$ cat config.mk
export PLATFORM = ihp-sg13g2
export DESIGN_NAME = rv32_decode_stage
export DESIGN_NICKNAME = d
export VERILOG_FILES = /design/src/rtl/rv32_decode_stage.sv
export SDC_FILE = /design/constraint.sdc
export NUM_CORES = 1
export LEC_CHECK = 0
export BUFFER_PORTS_ARGS = -buffer_cell sg13g2_buf_2
export CAP_MARGIN = 20
export CORE_MARGIN = 25
export CORE_UTILIZATION = 35
export CTS_CLUSTER_DIAMETER = 150
export DETAILED_ROUTE_END_ITERATION = 10
export GPL_TIMING_DRIVEN = 0
export MAX_ROUTING_LAYER = Metal4
export SYNTH_ARGS = -nofsm -noshare
export SYNTH_HDL_FRONTEND = slang
export SYNTH_SLANG_ARGS = --single-unit
export TNS_END_PERCENT = 50
$ cat constraint.sdc
create_clock -name clk -period 1.5 [get_ports clk]
set_clock_uncertainty 0.15 [all_clocks]
set_input_delay 0.225 -clock clk [delete_from_list [all_inputs] [get_ports clk]]
set_output_delay 0.225 -clock clk [all_outputs]
set_load 0.03 [all_outputs]
$ cat src/rtl/rv32_decode_stage.sv
// rv32_decode_stage: registered RV32IM decode stage between fetch and execute.
// Splits raw instruction words into class, register indices, funct3, a
// sign-extended immediate, rd write-enable and an illegal flag. A 2-entry
// buffer (output register plus skid slot) keeps in_ready a flop.
// Ports:
//   clk, reset          rising-edge clock, synchronous active-high reset
//   flush               drops every held and incoming instruction
//   in_valid/in_ready   fetch handshake; in_inst, in_pc instruction and its PC
//   out_valid/out_ready execute handshake
//   out_pc, out_class, out_funct3, out_alt, out_muldiv, out_rd, out_rs1,
//   out_rs2, out_we_rd, out_imm, out_illegal   decoded fields
module rv32_decode_stage #(
  parameter bit MEXT = 1'b1,
  parameter bit SKID = 1'b1
) (
  input  logic        clk,
  input  logic        reset,
  input  logic        flush,
  input  logic        in_valid,
  output logic        in_ready,
  input  logic [31:0] in_inst,
  input  logic [31:0] in_pc,
  output logic        out_valid,
  input  logic        out_ready,
  output logic [31:0] out_pc,
  output logic [3:0]  out_class,
  output logic [2:0]  out_funct3,
  output logic        out_alt,
  output logic        out_muldiv,
  output logic [4:0]  out_rd,
  output logic [4:0]  out_rs1,
  output logic [4:0]  out_rs2,
  output logic        out_we_rd,
  output logic [31:0] out_imm,
  output logic        out_illegal
);

  localparam logic [6:0] OP     = 7'b0110011;
  localparam logic [6:0] OPIMM  = 7'b0010011;
  localparam logic [6:0] BRANCH = 7'b1100011;
  localparam logic [6:0] LOAD   = 7'b0000011;
  localparam logic [6:0] STORE  = 7'b0100011;
  localparam logic [6:0] LUI    = 7'b0110111;
  localparam logic [6:0] AUIPC  = 7'b0010111;
  localparam logic [6:0] JAL    = 7'b1101111;
  localparam logic [6:0] JALR   = 7'b1100111;

  localparam logic [3:0] CLS_OP      = 4'd0;
  localparam logic [3:0] CLS_OPIMM   = 4'd1;
  localparam logic [3:0] CLS_BRANCH  = 4'd2;
  localparam logic [3:0] CLS_LOAD    = 4'd3;
  localparam logic [3:0] CLS_STORE   = 4'd4;
  localparam logic [3:0] CLS_LUI     = 4'd5;
  localparam logic [3:0] CLS_AUIPC   = 4'd6;
  localparam logic [3:0] CLS_JAL     = 4'd7;
  localparam logic [3:0] CLS_JALR    = 4'd8;
  localparam logic [3:0] CLS_ILLEGAL = 4'd15;

  localparam logic [6:0] F7_BASE = 7'b0000000;
  localparam logic [6:0] F7_ALT  = 7'b0100000;
  localparam logic [6:0] F7_MUL  = 7'b0000001;

  typedef struct packed {
    logic [31:0] pc;
    logic [3:0]  cls;
    logic [2:0]  funct3;
    logic        alt;
    logic        muldiv;
    logic [4:0]  rd;
    logic [4:0]  rs1;
    logic [4:0]  rs2;
    logic        we_rd;
    logic [31:0] imm;
    logic        illegal;
  } dec_t;

  dec_t dec;
  dec_t out_q;
  dec_t skid_q;
  logic out_valid_q;
  logic skid_valid_q;
  logic skid_valid_n;
  logic in_ready_q;
  logic out_free;
  logic accept;

  logic [6:0] opcode;
  logic [2:0] f3;
  logic [6:0] f7;
  logic       writes_rd;

  assign opcode = in_inst[6:0];
  assign f3     = in_inst[14:12];
  assign f7     = in_inst[31:25];

  // Combinational decode of the word offered by fetch
  always_comb begin
    dec         = '0;
    writes_rd   = 1'b0;
    dec.pc      = in_pc;
    dec.funct3  = f3;
    dec.rd      = in_inst[11:7];
    dec.rs1     = in_inst[19:15];
    case (opcode)
      OP: begin
        dec.cls   = CLS_OP;
        dec.rs2   = in_inst[24:20];
        dec.alt   = in_inst[30];
        writes_rd = 1'b1;
        case (f7)
          F7_BASE: ;
          F7_ALT:  dec.illegal = (f3 != 3'b000) && (f3 != 3'b101);
          F7_MUL: begin
            dec.muldiv  = MEXT;
            dec.illegal = ~MEXT;
          end
          default: dec.illegal = 1'b1;
        endcase
      end
      OPIMM: begin
        dec.cls   = CLS_OPIMM;
        dec.imm   = {{20{in_inst[31]}}, in_inst[31:20]};
        writes_rd = 1'b1;
        // Shifts carry a 5-bit shamt; funct7 selects logical/arithmetic
        if (f3 == 3'b001) begin
          dec.imm     = {27'b0, in_inst[24:20]};
          dec.alt     = in_inst[30];
          dec.illegal = (f7 != F7_BASE);
        end else if (f3 == 3'b101) begin
          dec.imm     = {27'b0, in_inst[24:20]};
          dec.alt     = in_inst[30];
          dec.illegal = (f7 != F7_BASE) && (f7 != F7_ALT);
        end
      end
      BRANCH: begin
        dec.cls     = CLS_BRANCH;
        dec.rs2     = in_inst[24:20];
        dec.imm     = {{19{in_inst[31]}}, in_inst[31], in_inst[7],
                       in_inst[30:25], in_inst[11:8], 1'b0};
        dec.illegal = (f3 == 3'b010) || (f3 == 3'b011);
      end
      LOAD: begin
        dec.cls     = CLS_LOAD;
        dec.imm     = {{20{in_inst[31]}}, in_inst[31:20]};
        writes_rd   = 1'b1;
        dec.illegal = (f3 == 3'b011) || (f3 == 3'b110) || (f3 == 3'b111);
      end
      STORE: begin
        dec.cls     = CLS_STORE;
        dec.rs2     = in_inst[24:20];
        dec.imm     = {{20{in_inst[31]}}, in_inst[31:25], in_inst[11:7]};
        dec.illegal = (f3 > 3'b010);
      end
      LUI: begin
        dec.cls   = CLS_LUI;
        dec.imm   = {in_inst[31:12], 12'b0};
        writes_rd = 1'b1;
      end
      AUIPC: begin
        dec.cls   = CLS_AUIPC;
        dec.imm   = {in_inst[31:12], 12'b0};
        writes_rd = 1'b1;
      end
      JAL: begin
        dec.cls   = CLS_JAL;
        dec.imm   = {{11{in_inst[31]}}, in_inst[31], in_inst[19:12],
                     in_inst[20], in_inst[30:21], 1'b0};
        writes_rd = 1'b1;
      end
      JALR: begin
        dec.cls     = CLS_JALR;
        dec.imm     = {{20{in_inst[31]}}, in_inst[31:20]};
        writes_rd   = 1'b1;
        dec.illegal = (f3 != 3'b000);
      end
      default: dec.illegal = 1'b1;
    endcase
    if (in_inst[1:0] != 2'b11) dec.illegal = 1'b1;
    dec.we_rd = writes_rd && (dec.rd != 5'd0);
    // Illegal words still travel as a normal beat, with side effects masked
    if (dec.illegal) begin
      dec.cls    = CLS_ILLEGAL;
      dec.we_rd  = 1'b0;
      dec.imm    = '0;
      dec.muldiv = 1'b0;
      dec.alt    = 1'b0;
    end
  end

  assign out_free = ~out_valid_q | out_ready;
  assign in_ready = SKID ? in_ready_q : (~reset & out_free);
  assign accept   = in_valid & in_ready & ~flush;

  // Skid occupancy after this cycle (flush/reset override in the register)
  always_comb begin
    skid_valid_n = skid_valid_q;
    if (out_free)    skid_valid_n = skid_valid_q & accept;
    else if (accept) skid_valid_n = 1'b1;
  end

  // Output register plus skid slot; skid always drains first to keep order
  always_ff @(posedge clk) begin
    if (reset) begin
      out_q        <= '0;
      out_valid_q  <= 1'b0;
      skid_q       <= '0;
      skid_valid_q <= 1'b0;
      in_ready_q   <= 1'b0;
    end else if (flush) begin
      out_valid_q  <= 1'b0;
      skid_valid_q <= 1'b0;
      in_ready_q   <= 1'b1;
    end else begin
      if (out_free) begin
        if (skid_valid_q) begin
          out_q       <= skid_q;
          out_valid_q <= 1'b1;
          if (accept) skid_q <= dec;
        end else if (accept) begin
          out_q       <= dec;
          out_valid_q <= 1'b1;
        end else begin
          out_valid_q <= 1'b0;
        end
      end else if (accept) begin
        skid_q <= dec;
      end
      skid_valid_q <= skid_valid_n;
      in_ready_q   <= ~skid_valid_n;
    end
  end

  assign out_valid   = out_valid_q;
  assign out_pc      = out_q.pc;
  assign out_class   = out_q.cls;
  assign out_funct3  = out_q.funct3;
  assign out_alt     = out_q.alt;
  assign out_muldiv  = out_q.muldiv;
  assign out_rd      = out_q.rd;
  assign out_rs1     = out_q.rs1;
  assign out_rs2     = out_q.rs2;
  assign out_we_rd   = out_q.we_rd;
  assign out_imm     = out_q.imm;
  assign out_illegal = out_q.illegal;

endmodule
; Yosys cells after proc, flatten, opt, wreduce, memory -nomap -nowiden
; Cells that the tools add are included.
[word_totals]
output_inout_bits = 92
wordCells = 101
register_bits = 183
[op_classes]
order_cmp = 1
mux = 27
eq_ne = 21
n_reduce_logical = 20
n_bitwise = 7
[ops]
columns = cell, count
row1 = $mux 90, 5
row2 = $pmux 32 s6, 1
row3 = $mux 33, 3
row4 = $pmux 4 s8, 1
row5 = $eq 7x6->1 const B, 4
row6 = $eq 7x7->1 const B, 3
row7 = $eq 7x5->1 const B, 2
row8 = $mux 1, 11
row9 = $eq 3x3->1 const B, 3
row10 = $reduce_or 2->1, 4
row11 = $eq 7x1->1 const B, 1
row12 = $eq 7x2->1 const B, 1
row13 = $logic_not 7->1, 1
row14 = $ne 7x6->1 const B, 1
row15 = $pmux 1 s7, 1
row16 = $reduce_bool 7->1, 1
row17 = $reduce_or 7->1, 1
row18 = $eq 3x2->1 const B, 2
row19 = $reduce_or 3->1, 2
row20 = $mux 5, 1
row21 = $reduce_bool 5->1, 1
row22 = $mux 4, 1
row23 = $ne 2x2->1 const B, 2
row24 = $pmux 1 s2, 2
row25 = 13 further kinds, 21

; Logic depth before layout (Yosys ltp)
[logic_depth]
depth_word = 10
mapped_depth = 11

; Least setup slack after synthesis
; No wires, ideal clock.
[synth_path]
kind = input to register
startpoint = in in_inst[4]
endpoint = reg skid_q[5] (netlist bit)
cell_stages = 11
setup_slack_ns = -0.031
t_arrival_ns = 1.252
path_buffers = 5
cell_sequence = buf_8 > nand3b_1 > buf_2 > a21o_1 > a221oi_1 > and2_1 > buf_2 > nand3_1 > buf_2 > buf_4 > o21ai_1
[synth_between]
elab_chain_cells = 8
[synth_rtl]
columns = element, line_no
row1 = "start, declared", 21  ; input logic [31:0] in_inst,
row2 = $eq 7x7->1 (tied with other cells), 104  ; case (opcode)
row3 = $reduce_or 3->1 (no source line), --
row4 = $pmux 1 s7, 104
row5 = $mux 1, 178  ; if (in_inst[1:0] != 2'b11) dec.illegal = 1'b1;
row6 = $mux 33 *, 181  ; if (dec.illegal) begin
row7 = $mux 90 *, "218, 225"
row8 = $mux 90, 215  ; if (skid_valid_q) begin
row9 = $mux 90 *, 214  ; if (out_free) begin
row10 = "end signal, assigned", 206  ; skid_q <= '0;
row11 = "end signal, assigned", 218  ; if (accept) skid_q <= dec;
row12 = "end signal, assigned", 226  ; skid_q <= dec;
row13 = "end, declared", 79  ; dec_t skid_q;
; Mark *: on every way between the ends. The rest lies on a longest branch, timed or not. The select of a mux whose other input is x is not followed.
; A chain may end at the register's enable or synchronous reset.

; Worst setup path after layout
[layout_path]
startpoint = in flush
endpoint = reg out_q, in the netlist out_class[2]
[layout_between]
elab_chain_cells = 4
[layout_rtl]
columns = element, line_no
row1 = "start, declared", 18  ; input logic flush,
row2 = $not 1->1 (no source line) *, --
row3 = $and 1x1->1, 192  ; assign accept = in_valid & in_ready & ~flush;
row4 = $reduce_bool 2->1 (no source line), --
row5 = $reduce_and 3->1 (no source line) *, --
row6 = "end signal, assigned", 216  ; out_q <= skid_q;
row7 = "end, declared", 78  ; dec_t out_q;
; Mark *: on every way between the ends. The rest lies on a longest branch, timed or not.

==> run summary <==
The signed area change from the synthesized netlist to the final layout is 49.28%. The number of nets in the layout came out at 1,724. The post-synth design cell area is ~0.017 mm^2. During placement, the flow inserted port buffers numbering 150. At the later pin of the worst-skew pair, clock insertion delay measures 0.38 ns. The clock-pin slew of the registers on the worst-case setup and hold paths is roughly 0.03 ns. The number of antenna violations at the first check in global routing came out at 0. The library cell used most frequently in the layout, excluding fill and tap cells, is buf_2. The switching power as a share of total power is between 10% and 20%. The final hold slack is 0.03728 ns. STA classifies the critical path endpoint as a flip-flop. The cell sitting at the root of the clock tree is a buf_8.

The share of cells above drive strength 1 came out at 25.33%. The count of cells along the worst register-to-register path came out at 12. The initialized floorplan defines 58 standard-cell rows. In this run the most critical hold path is launched from in_inst[25]. The tool flagged a number of max-cap violations equal to 0. The maximum count of clock buffers along a single path came out at 3. The via count of the first global-routing pass is 9,784.

Measured on the finished design, the core utilization comes to 52.98%. The total detailed-routing wirelength came out at 51.62 mm. The Metal3 wire length is 22.31 mm. The highest metal layer carrying signal wires in the routed design is Metal4. The launching point of the worst reg2reg path is out_valid. The class of the worst hold path is input pin to flip-flop. The part of the total power dissipated in sequential elements is 53.4%. The number of H-tree branching levels came out at 5.

The number of setup violations in the final report is 2. The final cell count without fillers came out at between 1,500 and 2,000. During I/O placement, the number of pins put on the boundary was between 150 and 200. The highest achievable clock rate came out at roughly 0.65 GHz. The number of slew-limit violations in the final report came out at 0.

The global-route wire length before repair came out at 73.57 mm. Measured along the y axis, the die boundary spans 271.8 um. The post-route total power is 0.01271 W. Setup total negative slack on the finished layout was measured at -0.04155 ns. The flow ran to the end, but the final reports show violations. Clock tree synthesis inserted a total of 49 buffers.

The number of diodes added for antenna fixing came out at 0. Setup repair after global routing could not meet its margin everywhere. The wire length on Metal2 came out at 26.11 mm. The synthesis-stage register bit count came out at 183.

The total overflow left after global routing is 0. The DRC violation count after routing came out at 0. The count of distinct cell types in the synthesized netlist is 34. For this run, the leading register cell type out of synthesis is dfrbpq_1. Across all setup checks in the final design, the least slack found is -0.03800 ns.

The critical path data arrival time is 1.66 ns. The launching element type of the critical path is an input pin. The number of tapcells came out at 0.

The maximum VDD drop came out at 9856 uV. The total global routing track utilization is 12.30%. The wire-length estimate of the detail-placed layout is between 30 and 40 mm. The total number of vias is 9,750. Dividing the detail-routed wire length by the instance count gives a little over 30 um. The checks that failed: fanout limit, setup timing. Walking the worst path, the cells encountered are dlygate4sd3_1 -> buf_1 -> or3_1 -> buf_8 -> buf_16 -> buf_16 -> buf_1 -> a21oi_2 -> nand4_1 -> and2_1. After synthesis, the largest area contributor takes up between 50% and 60% of total cell area. The width of the chip is 271.8 um. In this run the critical register-to-register path is captured at out_imm[0].

The number of cells in the design after placement is 1,495. The amount of wire on Metal4 after detailed routing came out at 3.200 mm. The register-to-register setup slack came out at 0 ns. Along the worst path, the maximum fanout reaches 8. The multi-input gate area in the final layout came out at 0.007604 mm^2.

At the pin with the least slew margin, the transition time is 0.3067 ns. The total core area is between 0.04 and 0.05 mm^2. The number of iterations in the first detailed-routing pass is 4. The total count of hold-check failures in the final report is 0. Yosys attributes the largest share of cell area to dfrbpq_1 52%, a21oi_1 6.9%, nand2_1 6.8%.

The max-fanout violation count is 1. The synthesized area divided by synthesized cell count is 16.03 um^2. Headroom to the max-slew limit came out at 87.77%.

The period utilization came out at 102.5%. The effective utilization at floorplan is 35.49%. Along the worst hold path, the cell count comes to 3. The largest total area in the synthesized netlist belongs to dfrbpq_1. The slowest stage of the critical path is the dlygate4sd3_1 cell.

Summed over all nets, the switching power comes to around 0.0023 W. For hold timing, the worst endpoint is out_imm[5]. The number of routed nets with antenna violations came out at 0. The sequential element share of the synthesized area is a little over half. The detailed router finished its first iteration with 703 violations. The top cell types in the final layout, fill and taps aside, are 193 x buf_2, 183 x tiehi, 181 x dfrbpq_1. The clock sink count is 183.

The final critical delay including setup and external delays came out at 1.538 ns. Entering global routing, the biggest net connects 17 pins. The flip-flop and latch area came out at approximately 0.009 mm^2. The synthesized instance count is 1,074.

The part of the power in combinational logic came out at 8.6%. The delay contributed by the slowest stage of the critical path came out at 0.38 ns. The floorplan die area came out at 0.07387 mm^2. Dividing the detail-routed via count by the number of cells gives between 5 and 6. The power density relative to cell area is about 490 mW/mm^2.

The data required time at the worst endpoint came out at roughly 1.6 ns. The design internal power is between 0.01 and 0.015 W. The static power due to leakage is 1625 nW. The clock network fraction of total power is roughly 38%. The critical path is of the input pin to flip-flop type. The routability-driven placement congestion ratio came out at 0.6436. The clock tree from TritonCTS is built. The filler cell count in the final layout is 2,685. The count of yosys warnings during synthesis is 1.
state kept, by name, indices dropped and copies added, names as in the netlist:
register and count:
out_alt 1, out_muldiv 1, out_rs1 5, skid_valid_q 1, out_class 4, out_illegal 1
out_we_rd 1, skid_q 90, out_pc 32, out_rd 5, out_funct3 3, out_valid 1
in_ready 1, out_rs2 5, out_imm 32
cells by family (layout without fill, tap and decap cells):
| family | count (synthesis) | in the layout | synth area share [%] |
|---|---|---|---|
| xor gates and xnor gates | 2 | 2 | 0.1686 |
| buffers and inverters | 123 | 529 | 6.049 |
| and+or+nand+nor | 459 | 459 | 22.32 |
| AOI/OAI and AO/OA | 264 | 264 | 14.92 |
| other | 1 | 183 | 0.04216 |
| DFF | 183 | 183 | 52.07 |
| muxes | 42 | 42 | 4.426 |
Yosys cell counts, types with 2 or more instances:
library cell  number
nand2_1          162
nor2_2             3
or3_1              4
dfrbpq_1         183
nand2b_1           2
buf_4              6
and2_1            15
nand4_1           16
nor2_1           113
buf_8              5
nor4_1             7
nand3_1           33
or2_1              7
a221oi_1          17
mux2_1            42
and3_1             6
buf_1             75
a22oi_1           13
nand3b_1          13
nor3_1            56
inv_1             12
nor2b_1           15
o21ai_1           88
or4_1              2
a21oi_1          130
nor3_2             2
buf_2             25
a21o_1            16
power by group through the flow:
stage | sequential (W) | combinational, W | clock [W]
2_1_floorplan | 0.00693 | 0.000340 | 0
3_3_place_gp | 0.00683 | 0.000729 | 0
3_5_place_dp | 0.00684 | 0.000770 | 0
4_1_cts | 0.00678 | 0.000964 | 0.00486
5_1_grt | 0.00679 | 0.00118 | 0.00508
6_report | 0.00678 | 0.00110 | 0.00483
timing repair:
action | 4_1_cts | 5_1_grt
resized for setup | 170 | 156
hold buffers | 59 | 1
setup buffers | 28 | 31
hold endpoints to repair | 113 | 1
setup endpoints to repair | 182 | 167
pin swaps | 12 | 68
worst max-delay path: cells and delay by family:
kind	cells	cell delay [ns]
compound gates	1	0.10
buf+inv	6	0.87
simple gates	3	0.46
metal layers:
metal / vias up / global-route usage (%)
Metal1: 4840 / -
Metal2: 4526 / 22.00
Metal3: 384 / 14.15
Metal4: 0 / 0.2579
Metal5: - / -
per-stage QoR:
step	worst slack [ns]	instance area [um^2]
floorplan	-0.01895	18570
global placement	-0.3187	19930
detailed placement	-0.9174	20580
CTS	0.0002741	24230
global route	-0.08193	25700
finish	-0.03800	25700
final cells by class:
| class | instances | share of cell area, % |
|---|---|---|
| buffer | 104 | 6.050 |
| clock buffer | 49 | 5.852 |
| clock inverter | 9 | 0.1906 |
| inverter | 12 | 0.2753 |
| multi-input combinational | 767 | 29.59 |
| sequential | 183 | 34.90 |
| tie | 183 | 5.168 |
| timing repair buffer | 355 | 17.98 |
worst max-delay path by stage:
stage | start | end | slack, ns | cells after the start
after floorplan | in_inst[4] | out_imm[0] | -0.02 | 11
after detailed placement | in_inst[2] | out_imm[13] | -0.92 | 14
after global routing | out_valid | skid_q[18] | -0.08 | 9
after global placement | in_inst[27] | out_imm[8] | -0.32 | 8
final | flush | out_class[2] | -0.04 | 10
after CTS | in_inst[14] | out_imm[16] | 0.0003 | 11
(Power assumes the default switching activity.)
